### src/rtl/dmem_lsu.sv
// Load/store unit: turns core data-memory accesses into word-aligned valid/ready bus transactions.
// Optional build macro LSU_MISALIGN_TRAP_EN traps misaligned H/W accesses instead of issuing them.
module dmem_lsu #(
  parameter int TIMEOUT = 16,
  parameter int CNT_W   = 5
) (
  input  logic        clock,
  input  logic        reset_n,
  input  logic [31:0] dmem_rw_addr,
  input  logic [31:0] rs2_data,
  input  logic        dmem_w_en,
  input  logic        ld_en,
  input  logic [2:0]  funct3,
  output logic [31:0] dmem_r_data,
  output logic        stall,
  output logic        lsu_err,
  output logic        bus_req,
  output logic        bus_we,
  output logic [31:0] bus_addr,
  output logic [31:0] bus_wdata,
  output logic [3:0]  bus_be,
  input  logic        bus_ready,
  input  logic [31:0] bus_rdata,
  input  logic        bus_rvalid,
  output logic [1:0]  dbg_state
);

  // Handshake: a request transfers in a cycle where bus_req && bus_ready; bus_req and all
  // bus_* outputs hold steady until then. Read data transfers in any cycle with bus_rvalid
  // after (or together with) that acceptance.
  typedef enum logic [1:0] {
    S_IDLE = 2'd0,
    S_REQ  = 2'd1,
    S_WAIT = 2'd2,
    S_DONE = 2'd3
  } state_t;

  state_t           state_q, state_d;
  logic [CNT_W-1:0] cnt_q;
  logic [1:0]       off_q;
  logic [1:0]       size_q;
  logic             uns_q;
  logic             start, trap, capture, timeout, misalign, cnt_expired, stall_c;
  logic [3:0]       be_in;
  logic [31:0]      wdata_in;
  logic [1:0]       shift;
  logic [31:0]      shifted, load_ext;

  // funct3[1:0]: 00 byte, 01 half, 1x word (unused codes fall into word)
  always_comb begin
    be_in    = 4'b1111;
    wdata_in = rs2_data;
    case (funct3[1:0])
      2'b00: begin
        be_in    = 4'b0001 << dmem_rw_addr[1:0];
        wdata_in = {4{rs2_data[7:0]}};
      end
      2'b01: begin
        be_in    = 4'b0011 << {dmem_rw_addr[1], 1'b0};
        wdata_in = {2{rs2_data[15:0]}};
      end
      default: ;
    endcase
  end

`ifdef LSU_MISALIGN_TRAP_EN
  assign misalign = ((funct3[1:0] == 2'b01) && dmem_rw_addr[0]) ||
                    (funct3[1] && (dmem_rw_addr[1:0] != 2'b00));
`else
  assign misalign = 1'b0;
`endif

  // Halfwords ignore addr[0] and words ignore addr[1:0] when extracting read data
  always_comb begin
    case (size_q)
      2'b00:   shift = off_q;
      2'b01:   shift = {off_q[1], 1'b0};
      default: shift = 2'b00;
    endcase
    shifted = bus_rdata >> {shift, 3'b000};
    case (size_q)
      2'b00:   load_ext = uns_q ? {24'h0, shifted[7:0]}  : {{24{shifted[7]}}, shifted[7:0]};
      2'b01:   load_ext = uns_q ? {16'h0, shifted[15:0]} : {{16{shifted[15]}}, shifted[15:0]};
      default: load_ext = shifted;
    endcase
  end

  assign cnt_expired = (cnt_q == CNT_W'(TIMEOUT - 1));

  always_ff @(posedge clock or negedge reset_n) begin
    if (!reset_n) state_q <= S_IDLE;
    else          state_q <= state_d;
  end

  // Completion in the final allowed cycle wins over the timeout
  always_comb begin
    state_d = state_q;
    stall_c = 1'b0;
    start   = 1'b0;
    trap    = 1'b0;
    capture = 1'b0;
    timeout = 1'b0;
    case (state_q)
      S_IDLE: begin
        if (ld_en || dmem_w_en) begin
          stall_c = 1'b1;
          if (misalign) begin
            trap    = 1'b1;
            state_d = S_DONE;
          end else begin
            start   = 1'b1;
            state_d = S_REQ;
          end
        end
      end
      S_REQ: begin
        stall_c = 1'b1;
        if (bus_ready) begin
          if (bus_we) begin
            state_d = S_DONE;
          end else if (bus_rvalid) begin
            capture = 1'b1;
            state_d = S_DONE;
          end else begin
            state_d = S_WAIT;
          end
        end else if (cnt_expired) begin
          timeout = 1'b1;
          state_d = S_DONE;
        end
      end
      S_WAIT: begin
        stall_c = 1'b1;
        if (bus_rvalid) begin
          capture = 1'b1;
          state_d = S_DONE;
        end else if (cnt_expired) begin
          timeout = 1'b1;
          state_d = S_DONE;
        end
      end
      S_DONE:  state_d = S_IDLE;
      default: state_d = S_IDLE;
    endcase
  end

  assign stall     = stall_c & reset_n;
  assign dbg_state = state_q;

  always_ff @(posedge clock or negedge reset_n) begin
    if (!reset_n) begin
      bus_req     <= 1'b0;
      bus_we      <= 1'b0;
      bus_addr    <= 32'h0;
      bus_wdata   <= 32'h0;
      bus_be      <= 4'b0000;
      dmem_r_data <= 32'h0;
      lsu_err     <= 1'b0;
      cnt_q       <= '0;
      off_q       <= 2'b00;
      size_q      <= 2'b00;
      uns_q       <= 1'b0;
    end else begin
      lsu_err <= trap | timeout;
      if (start) begin
        cnt_q <= '0;
      end else if (state_q == S_REQ || state_q == S_WAIT) begin
        cnt_q <= cnt_q + CNT_W'(1);
      end
      if (start) begin
        bus_req   <= 1'b1;
        bus_we    <= dmem_w_en;
        bus_addr  <= {dmem_rw_addr[31:2], 2'b00};
        bus_wdata <= wdata_in;
        bus_be    <= be_in;
        off_q     <= dmem_rw_addr[1:0];
        size_q    <= funct3[1:0];
        uns_q     <= funct3[2];
      end else if (state_q == S_REQ && (bus_ready || timeout)) begin
        bus_req <= 1'b0;
      end
      if (capture) begin
        dmem_r_data <= load_ext;
      end else if (timeout && !bus_we) begin
        dmem_r_data <= 32'h0;
      end
    end
  end

endmodule
### config.mk
export PLATFORM = asap7
export DESIGN_NAME = dmem_lsu
export DESIGN_NICKNAME = d
export VERILOG_FILES = /design/src/rtl/dmem_lsu.sv
export SDC_FILE = /design/constraint.sdc
export NUM_CORES = 1
export LEC_CHECK = 0
export BUFFER_PORTS_ARGS = -buffer_cell BUFx2_ASAP7_75t_R
export CORE_MARGIN = 0.5
export CORE_UTILIZATION = 53
export CORNER = BC
export DETAILED_ROUTE_END_ITERATION = 16
export PLACE_DENSITY = 0.84
export SYNTH_ARGS = -nofsm -noshare
export SYNTH_HDL_FRONTEND = slang
export SYNTH_SLANG_ARGS = --single-unit
export TNS_END_PERCENT = 10
### constraint.sdc
# times in ps, capacitances in fF
create_clock -name clock -period 253 [get_ports clock]
set_input_delay 37.95 -clock clock [delete_from_list [all_inputs] [get_ports clock]]
set_output_delay 37.95 -clock clock [all_outputs]
set_load 0.5 [all_outputs]
# Word level (Yosys, flattened, before mapping)
# Index checks and enable logic that the tools add are counted.
[classes]
muxes = 30
bitwise_logic = 1
addsub = 1
n_eq_ne = 7
n_reduce_logical = 13
n_shift = 3
[op_table]
columns = ["operator", "n"]
rows = [
  ["two-way mux 32 bit", 4],
  ["case mux 32 bit (2 select lines)", 2],
  ["right shift 32 x 5 -> 32 bit", 1],
  ["two-way mux 1 bit", 12],
  ["two-way mux 5 bit", 2],
  ["two-way mux 2 bit", 4],
  ["case mux 2 bit (4 select lines)", 1],
  ["case mux 4 bit (2 select lines)", 1],
  ["equality test 2 x 1 -> 1 bit (second input constant)", 3],
  ["zero test 2 bit", 3],
  ["case mux 1 bit (2 select lines)", 3],
  ["nonzero test 2 bit", 3],
  ["adder 5 x 1 -> 5 bit (second input constant)", 1],
  ["equality test 5 x 4 -> 1 bit (second input constant)", 1],
  ["equality test 2 bit (second input constant)", 2],
  ["case mux 2 bit (2 select lines)", 1],
  ["left shift 1 x 2 -> 4 bit (first input constant)", 1],
  ["left shift 2 x 2 -> 4 bit (first input constant)", 1],
  ["logical OR 1 bit", 3],
  ["logical AND 1 bit", 2],
  ["!= test 2 bit (second input constant)", 1],
  ["OR reduction 2 bit", 1],
  ["bitwise AND 1 bit", 1],
  ["zero test 1 bit", 1],
]
[totals]
word_cells = 67
register_bits = 113

# Longest topological paths before layout
# Gate-level depths: netlist of the first run.
[depth]
ltp_word = 8
mapped_depth = 8
ltp_nobuf = 5

# Worst setup path before layout of the first run
# Ideal clock, no wire load.
[synth_path]
path_kind = "reg-to-reg"
from = "reg size_q[1]"
to = "reg dmem_r_data[21]"
t_required_ps = 238.2
setup_slack_ps = 51.8
stages_incl_launch_ff = 7
t_arrival_ps = 186.4
path_cell_list = "DFFASRHQNx1 > AND2x2 > NAND2x1 > AO221x1 > AND4x2 > BUFx4f > AO221x2"
[synth_between]
elab_chain_cells = 6
elab_cells_between_ends = 8
cone_classes = "eq/ne (1); shift (1); mux (5); reduce/logical (1)"
[synth_lines]
columns = ["element", "line_no", "source"]
rows = [
  ["start, declared", "41", "logic [1:0] size_q;"],
  ["start signal, assigned", "177", "size_q <= funct3[1:0];"],
  ["equality test 2 x 1 -> 1 bit or zero test 2 bit (tied branches)", "75, 81", ""],
  ["case mux 2 bit (2 select lines)", "75", "case (size_q)"],
  ["right shift 32 x 5 -> 32 bit", "80", "shifted = bus_rdata >> {shift, 3'b000};"],
  ["two-way mux 32 bit (on tied branches)", "83, 82", ""],
  ["case mux 32 bit (2 select lines) (*)", "81", "case (size_q)"],
  ["two-way mux 32 bit (*)", "182", "if (capture) begin"],
  ["end signal, assigned", "183", "dmem_r_data <= load_ext;"],
  ["end, declared", "14", "output logic [31:0] dmem_r_data,"],
]
# Mark *: on every way between the ends. The rest lies on a longest branch, timed or not.
# A chain may end at the register's enable or synchronous reset.

# Worst setup path after layout of the first run
[layout_path]
from = "reg state_q[1] (netlist: dbg_state[1])"
to = "out stall"
[layout_between]
elab_chain_cells = 4
elab_cells_between_ends = 6
cone_classes = "eq/ne (2); mux (1); bitwise (1); reduce/logical (2)"
[layout_lines]
columns = ["element", "line_no", "source"]
rows = [
  ["start, declared", "38", "state_t state_q, state_d;"],
  ["start signal, assigned", "92", "else state_q <= state_d;"],
  ["equality test 2 x 1 -> 1 bit or equality test 2 bit (tied branches)", "103", "case (state_q)"],
  ["OR reduction 2 bit (no line)", "--", ""],
  ["case mux 1 bit (2 select lines) (*)", "103", ""],
  ["bitwise AND 1 bit (*)", "147", "assign stall = stall_c & reset_n;"],
  ["end, declared", "15", "output logic stall,"],
]
# Marks and branches as above.

==> results.py, run 1 <==
metrics = {
    "status": {
        "status": "finished clean",
    },
    "worst_setup_path": {
        "cp.required_ps": 215,
        "critPathTopFamily": "simple AND/OR/NAND/NOR gates",
        "timing_worst_setup_path_type": "register to output port",
        "crit_chain": "AND2x2 -> NAND2x1 -> OA21x2 -> AND2x2 -> BUFx2",
        "crit_path_frequent_cell": "AND2x2",
        "cp.arrival_ps": 193,
        "cp_slowest_cell": "DFFASRHQNx1",
        "crit_path_end_kind": "output port",
        "max_stage_delay_ps": 42,
        "start_kind": "register",
        "crit_fanout": 8,
        "critPathBufInv": 1,
    },
    "finish": {
        "area_growth_syn_to_layout_pct": 34.8,
        "nets": 1106,
        "design_area_um2": 117,
        "layout_commonest_cell": "BUFx2",
        "nFillCells": 797,
        "final_core_util_pct": 72.6,
        "mostFrequentLayoutCells": "269 x BUFx2, 120 x INVx1, 113 x DFFASRHQNx1, 113 x TIEHIx1, 79 x AO21x1",
        "drive_gt1_share_pct": 41.8,
        "diodes": 0,
        "finalNonFillerCells": 1107,
    },
    "logic_synthesis": {
        "synth_area_um2": 87.1,
        "seq_area_frac_synth_pct": 49.2,
        "ys_types": 31,
        "ys.flop_type": "DFFASRHQNx1",
        "synthCells": 629,
        "syn_area_per_cell_um2": 0.138,
        "ys_seq_elements": 113,
        "async_flop_share_pct": 100,
        "yosysWarnings": 1,
    },
    "sta": {
        "fin_skew_ps": 3.63,
        "timing.hold.ws_ps": 0.401,
        "layout_setup_ws_ps": 21.8,
        "period_share_pct": 91.4,
        "max_slew.worst_pin.slew_ps": 235,
        "finalSetupViolCount": 0,
        "rsz0062_at_grt": "no",
        "period_needed_ps": 231,
        "hold_viol": 0,
        "finalMaxSlewViolations": 0,
        "max_clock_freq_ghz": 4.33,
        "finalSetupTns_ps": 0,
        "relSlewSlack_pct": 26.7,
    },
    "floorplan": {
        "fp.dieH_um": 13.8,
        "initial_core_util_pct": 53.8,
        "fp.dieArea_um2": 191,
        "ios": 211,
        "die_x_um": 13.8,
        "core_area_um2": 162,
        "rows": 47,
    },
    "drt": {
        "firstDrtPassIters": 4,
        "routedWlPerCell_um": 1.89,
        "drc": 0,
        "routed_wl_um": 2090,
        "ant_nets": 0,
        "vias": 7593,
        "viasPerCell": 6.86,
        "initialDrtViolationCount": 238,
    },
    "clocking": {
        "cts_tree": "done",
        "cts_inserted_buffers": 17,
        "clockRootBuffer": "BUFx4",
        "clockBufferDepth": 2,
        "cts_sinks": 113,
        "cts_resized": 0,
        "clk_latency_ps": 61,
        "cts_htree_levels": 4,
        "clk_pin_slew_ps": 11,
    },
    "pwr": {
        "design_power_total_mw": 3.84,
        "vdd_drop_max_uv": 8830,
        "powerDensity_nw_per_um2": 32700,
        "power.leakage_nw": 56.4,
    },
    "place": {
        "port-buffer-count": 208,
        "placedInstanceArea_um2": 108,
        "gpl.final_weighted_congestion": 0.607,
        "dp_cells": 1013,
        "place_ws_ps": 32.3,
        "dp_hpwl_um": 1460,
    },
    "global_routing": {
        "m3_usage_pct": 25.8,
        "grt_pass1_vias": 6806,
        "grt_use_m4_pct": 5.55,
        "grt_max_degree": 92,
        "grt_overflow": 0,
        "grt_busiest_layer": "M2",
        "grt_first_pass_wirelength_um": 3260,
        "m2_usage_pct": 29.5,
        "grt_use_total_pct": 13.3,
    },
    "hold_path": {
        "hold_class": "input pin to asynchronous set/reset pin",
    },
    "run": {
        "maxCapViolations": 0,
    },
}
## state kept, by name, summed over array words and instances, names as in the netlist, 2 cells and up
signal / flops
bus_addr: 30
bus_be: 4
bus_wdata: 32
cnt_q: 5
dbg_state: 2
dmem_r_data: 32
off_q: 2
size_q: 2
## routing by layer
layer	up-vias	share of wire (%)	wire length [um]
M1	2769	-	-
M2	3975	32	672
M3	712	49	1020
M4	135	15	310
M5	2	4.5	94
M6	0	0	0
M7	-	0	0
## worst paths after layout
check	slack [ps]	depth (start not counted)	endpoint	start
min in group clock	2	4	bus_wdata[16]$_DFFE_PN0P_	rs2_data[16]
max in group asynchronous	167	4	bus_wdata[18]$_DFFE_PN0P_	reset_n
worst max-delay path	22	5	stall	dbg_state[1]$_DFFE_PN0P_
worst min-delay path	0.4	3	dmem_r_data[8]$_DFFE_PN0P_	reset_n
worst max register to register	37	6	dmem_r_data[25]$_DFFE_PN0P_	dbg_state[0]$_DFFE_PN0P_
worst min register to register	39	1	bus_wdata[19]$_DFFE_PN0P_	bus_wdata[19]$_DFFE_PN0P_
## where the power goes
group	internal, mW	switching (mW)	total, mW
clock network	0.493	0.309	0.802
logic	0.930	0.835	1.76
registers	1.13	0.151	1.28
## what timing repair did
item,4_1_cts,5_1_grt
hold buffers,53,8
setup buffers,2,0
endpoints found under the setup margin,1,0
hold endpoints to repair,52,17
## logic make-up after synthesis
family,after synthesis,share of synthesized area [%]
other,2,0.100
buffers and inverters,168,10.5
flip-flops,113,49.2
AO/OA/AOI/OAI,203,25.5
AND/OR/NAND/NOR,143,14.6
## Yosys cell counts (6+ instances only)
cell,count,area (um2)
AO21x1,79,6.91
BUFx2,36,2.62
NAND2x1,25,2.19
OA22x2,6,0.875
OA211x2,17,1.98
INVx1,120,5.25
OR4x1,10,1.02
AO221x1,20,2.92
AO32x1,7,0.816
AND3x1,55,4.81
OR3x1,17,1.49
NOR2x1,6,0.525
AOI21x1,14,1.63
AO221x2,10,1.60
OA21x2,39,3.98
DFFASRHQNx1,113,42.8
AND2x2,15,1.31
OR2x2,11,0.962
## worst reg2reg max path: stages (launching register included)
cell         delay (ps)
DFFASRHQNx1          42
BUFx3                23
INVx3                11
AND4x1               23
OA21x2               29
AND4x2               47
AO221x2              26
## cell type report
| cell class | count | area (um2) | area share (%) |
|---|---|---|---|
| Tie cell | 115 | 5.03 | 4.29 |
| Multi-Input combinational cell | 346 | 35.0 | 29.9 |
| Timing Repair Buffer | 286 | 21.2 | 18.1 |
| Tap cell | 94 | 2.74 | 2.34 |
| Inverter | 122 | 5.39 | 4.60 |
| Sequential cell | 113 | 42.8 | 36.5 |
| Clock buffer | 21 | 4.24 | 3.61 |
| Clock inverter | 10 | 0.875 | 0.745 |
Power figures use the tool's default switching activity.
==> run 2, diff against run 1 <==
- clock period: 253 -> 260 ps (I/O delays scaled with it)
==> results.py, run 2 (synthesized netlist as in run 1, its figures left out) <==
metrics = {
    "clocking": {
        "cts_sinks": 113,
        "clk_latency_ps": 61,
        "clockRootBuffer": "BUFx4",
        "cts_tree": "done",
        "cts_htree_levels": 4,
        "clk_pin_slew_ps": 11,
        "clockBufferDepth": 2,
        "cts_inserted_buffers": 17,
    },
    "worst_setup_path": {
        "cp_slowest_cell": "DFFASRHQNx1",
        "crit_path_end_kind": "output port",
        "max_stage_delay_ps": 41,
        "start_kind": "register",
        "cp.arrival_ps": 191,
        "cp.required_ps": 221,
        "crit_fanout": 8,
        "crit_path_frequent_cell": "AND2x2",
        "timing_worst_setup_path_type": "register to output port",
        "crit_chain": "AND2x2 -> NAND2x1 -> OA21x2 -> AND2x2 -> BUFx2",
    },
    "finish": {
        "area_growth_syn_to_layout_pct": 34.0,
        "drive_gt1_share_pct": 41.2,
        "final_core_util_pct": 72.2,
        "largestRegisters": "bus_wdata x32, dmem_r_data x32, bus_addr x30",
        "diodes": 0,
        "mostFrequentLayoutCells": "262 x BUFx2, 120 x INVx1, 113 x DFFASRHQNx1, 113 x TIEHIx1, 79 x AO21x1",
        "finalNonFillerCells": 1098,
        "nets": 1096,
        "layout_commonest_cell": "BUFx2",
    },
    "status": {
        "violations": "negative hold slack",
        "status": "finished, violations left",
    },
    "pwr": {
        "seq_power_share_pct": 33.2,
        "p_int_mw": 2.49,
        "switching_share_pct": 33.6,
        "powerDensity_nw_per_um2": 32100,
        "power.leakage_nw": 56.0,
        "switchingPower_mw": 1.26,
        "clock_power_share_pct": 21.2,
        "vdd_drop_max_uv": 8980,
        "power_frac_comb_pct": 45.6,
    },
    "place": {
        "gpl.final_weighted_congestion": 0.622,
        "port-buffer-count": 208,
        "place_ws_ps": 39.4,
        "dp_hpwl_um": 1480,
        "dp_cells": 1011,
    },
    "drt": {
        "firstDrtPassIters": 4,
        "ant_nets": 0,
        "initialDrtViolationCount": 262,
        "wl_m4_um": 315,
        "viasPerCell": 6.90,
        "wl_m3_um": 1030,
        "vias": 7578,
        "drc": 0,
        "routed_wl_um": 2090,
        "wirelength_m2_um": 669,
        "routedWlPerCell_um": 1.90,
    },
    "hold_path": {
        "hold_class": "input pin to asynchronous set/reset pin",
    },
    "global_routing": {
        "grt_use_total_pct": 13.5,
        "grt_overflow": 0,
        "grt_max_degree": 114,
        "grt_first_pass_wirelength_um": 3350,
        "grt_pass1_vias": 7034,
    },
    "sta": {
        "timing.hold.ws_ps": -3.33,
        "finalSetupViolCount": 0,
        "relSlewSlack_pct": 27.3,
        "rsz0062_at_grt": "no",
        "max_slew.worst_pin.slew_ps": 233,
        "finalSetupTns_ps": 0,
        "period_share_pct": 88.6,
        "finalMaxSlewViolations": 0,
        "max_clock_freq_ghz": 4.34,
        "fin_skew_ps": 3.10,
        "hold_viol": 2,
        "period_needed_ps": 230,
        "layout_setup_ws_ps": 29.7,
    },
    "floorplan": {
        "initial_core_util_pct": 53.8,
        "core_area_um2": 162,
        "fp.dieH_um": 13.8,
        "fp.dieArea_um2": 191,
        "die_x_um": 13.8,
        "rows": 47,
        "ios": 211,
    },
    "run": {
        "maxCapViolations": 0,
    },
}
[run 2: cell types whose count changed in the layout (fill, tap and decap cells not counted), sizes merged]
| cell | change |
|---|---|
| BUF | -9 |
[run 2: timing repair]
item                       CTS  global route
resized for setup            0             0
setup endpoints to repair    1             0
setup buffers                2             0
hold endpoints to repair    48             4
hold buffers                49             4
[run 2: routing by layer]
metal  part of all wire [%]  up-vias  GRT usage [%]
M6                        0        0              0
M7                        0        -              0
M3                       49      738           26.9
M5                      3.7        0           4.04
M2                       32     3965           30.1
M4                       15      125           5.41
M1                        -     2750              -
[run 2: stage by stage]
| step | cell area, um2 | power, mW |
|---|---|---|
| after floorplan | 92.0 | 2.46 |
| after global placement | 107 | 2.90 |
| after detailed placement | 107 | 2.92 |
| after CTS | 116 | 3.74 |
| after global routing | 117 | 3.86 |
| final | 117 | 3.74 |
[run 2: layout make-up]
cell class	instances	area [um2]
Clock inverter	10	0.860
Sequential cell	113	42.8
Tie cell	115	5.03
Tap cell	94	2.74
Clock buffer	22	4.37
Inverter	122	5.39
Fill cell	824	45.0
Timing Repair Buffer	276	20.5
Multi-Input combinational cell	346	35.0
[run 2: power by group through the flow]
stage               Clock [mW]  Combinational (mW)  Sequential [mW]
global route             0.823                1.78             1.26
detailed placement           0                1.65             1.27
finish                   0.793                1.71             1.24
CTS                      0.797                1.70             1.24
global placement             0                1.64             1.26
floorplan                    0                1.23             1.23
[run 2: worst paths after layout]
kind	from	end	slack (ps)	cells after the start
max	dbg_state[1]$_DFFE_PN0P_	stall	30	5
max reg2reg	off_q[1]$_DFFE_PN0P_	dmem_r_data[29]$_DFFE_PN0P_	37	5
min	reset_n	bus_req$_DFFE_PN0P_	-3	2
min in group clock	rs2_data[4]	bus_wdata[4]$_DFFE_PN0P_	2	3
max in group asynchronous	reset_n	dbg_state[1]$_DFFE_PN0P_	184	2
min reg2reg	bus_wdata[22]$_DFFE_PN0P_	bus_wdata[22]$_DFFE_PN0P_	40	1
[run 2: critical path, delay by kind of cell, from the launching register on]
kind                   cells  cell delay (ps)
and+or+nand+nor            3               57
DFF                        1               41
AOI/OAI and AO/OA          1               20
buffers and inverters      1               12
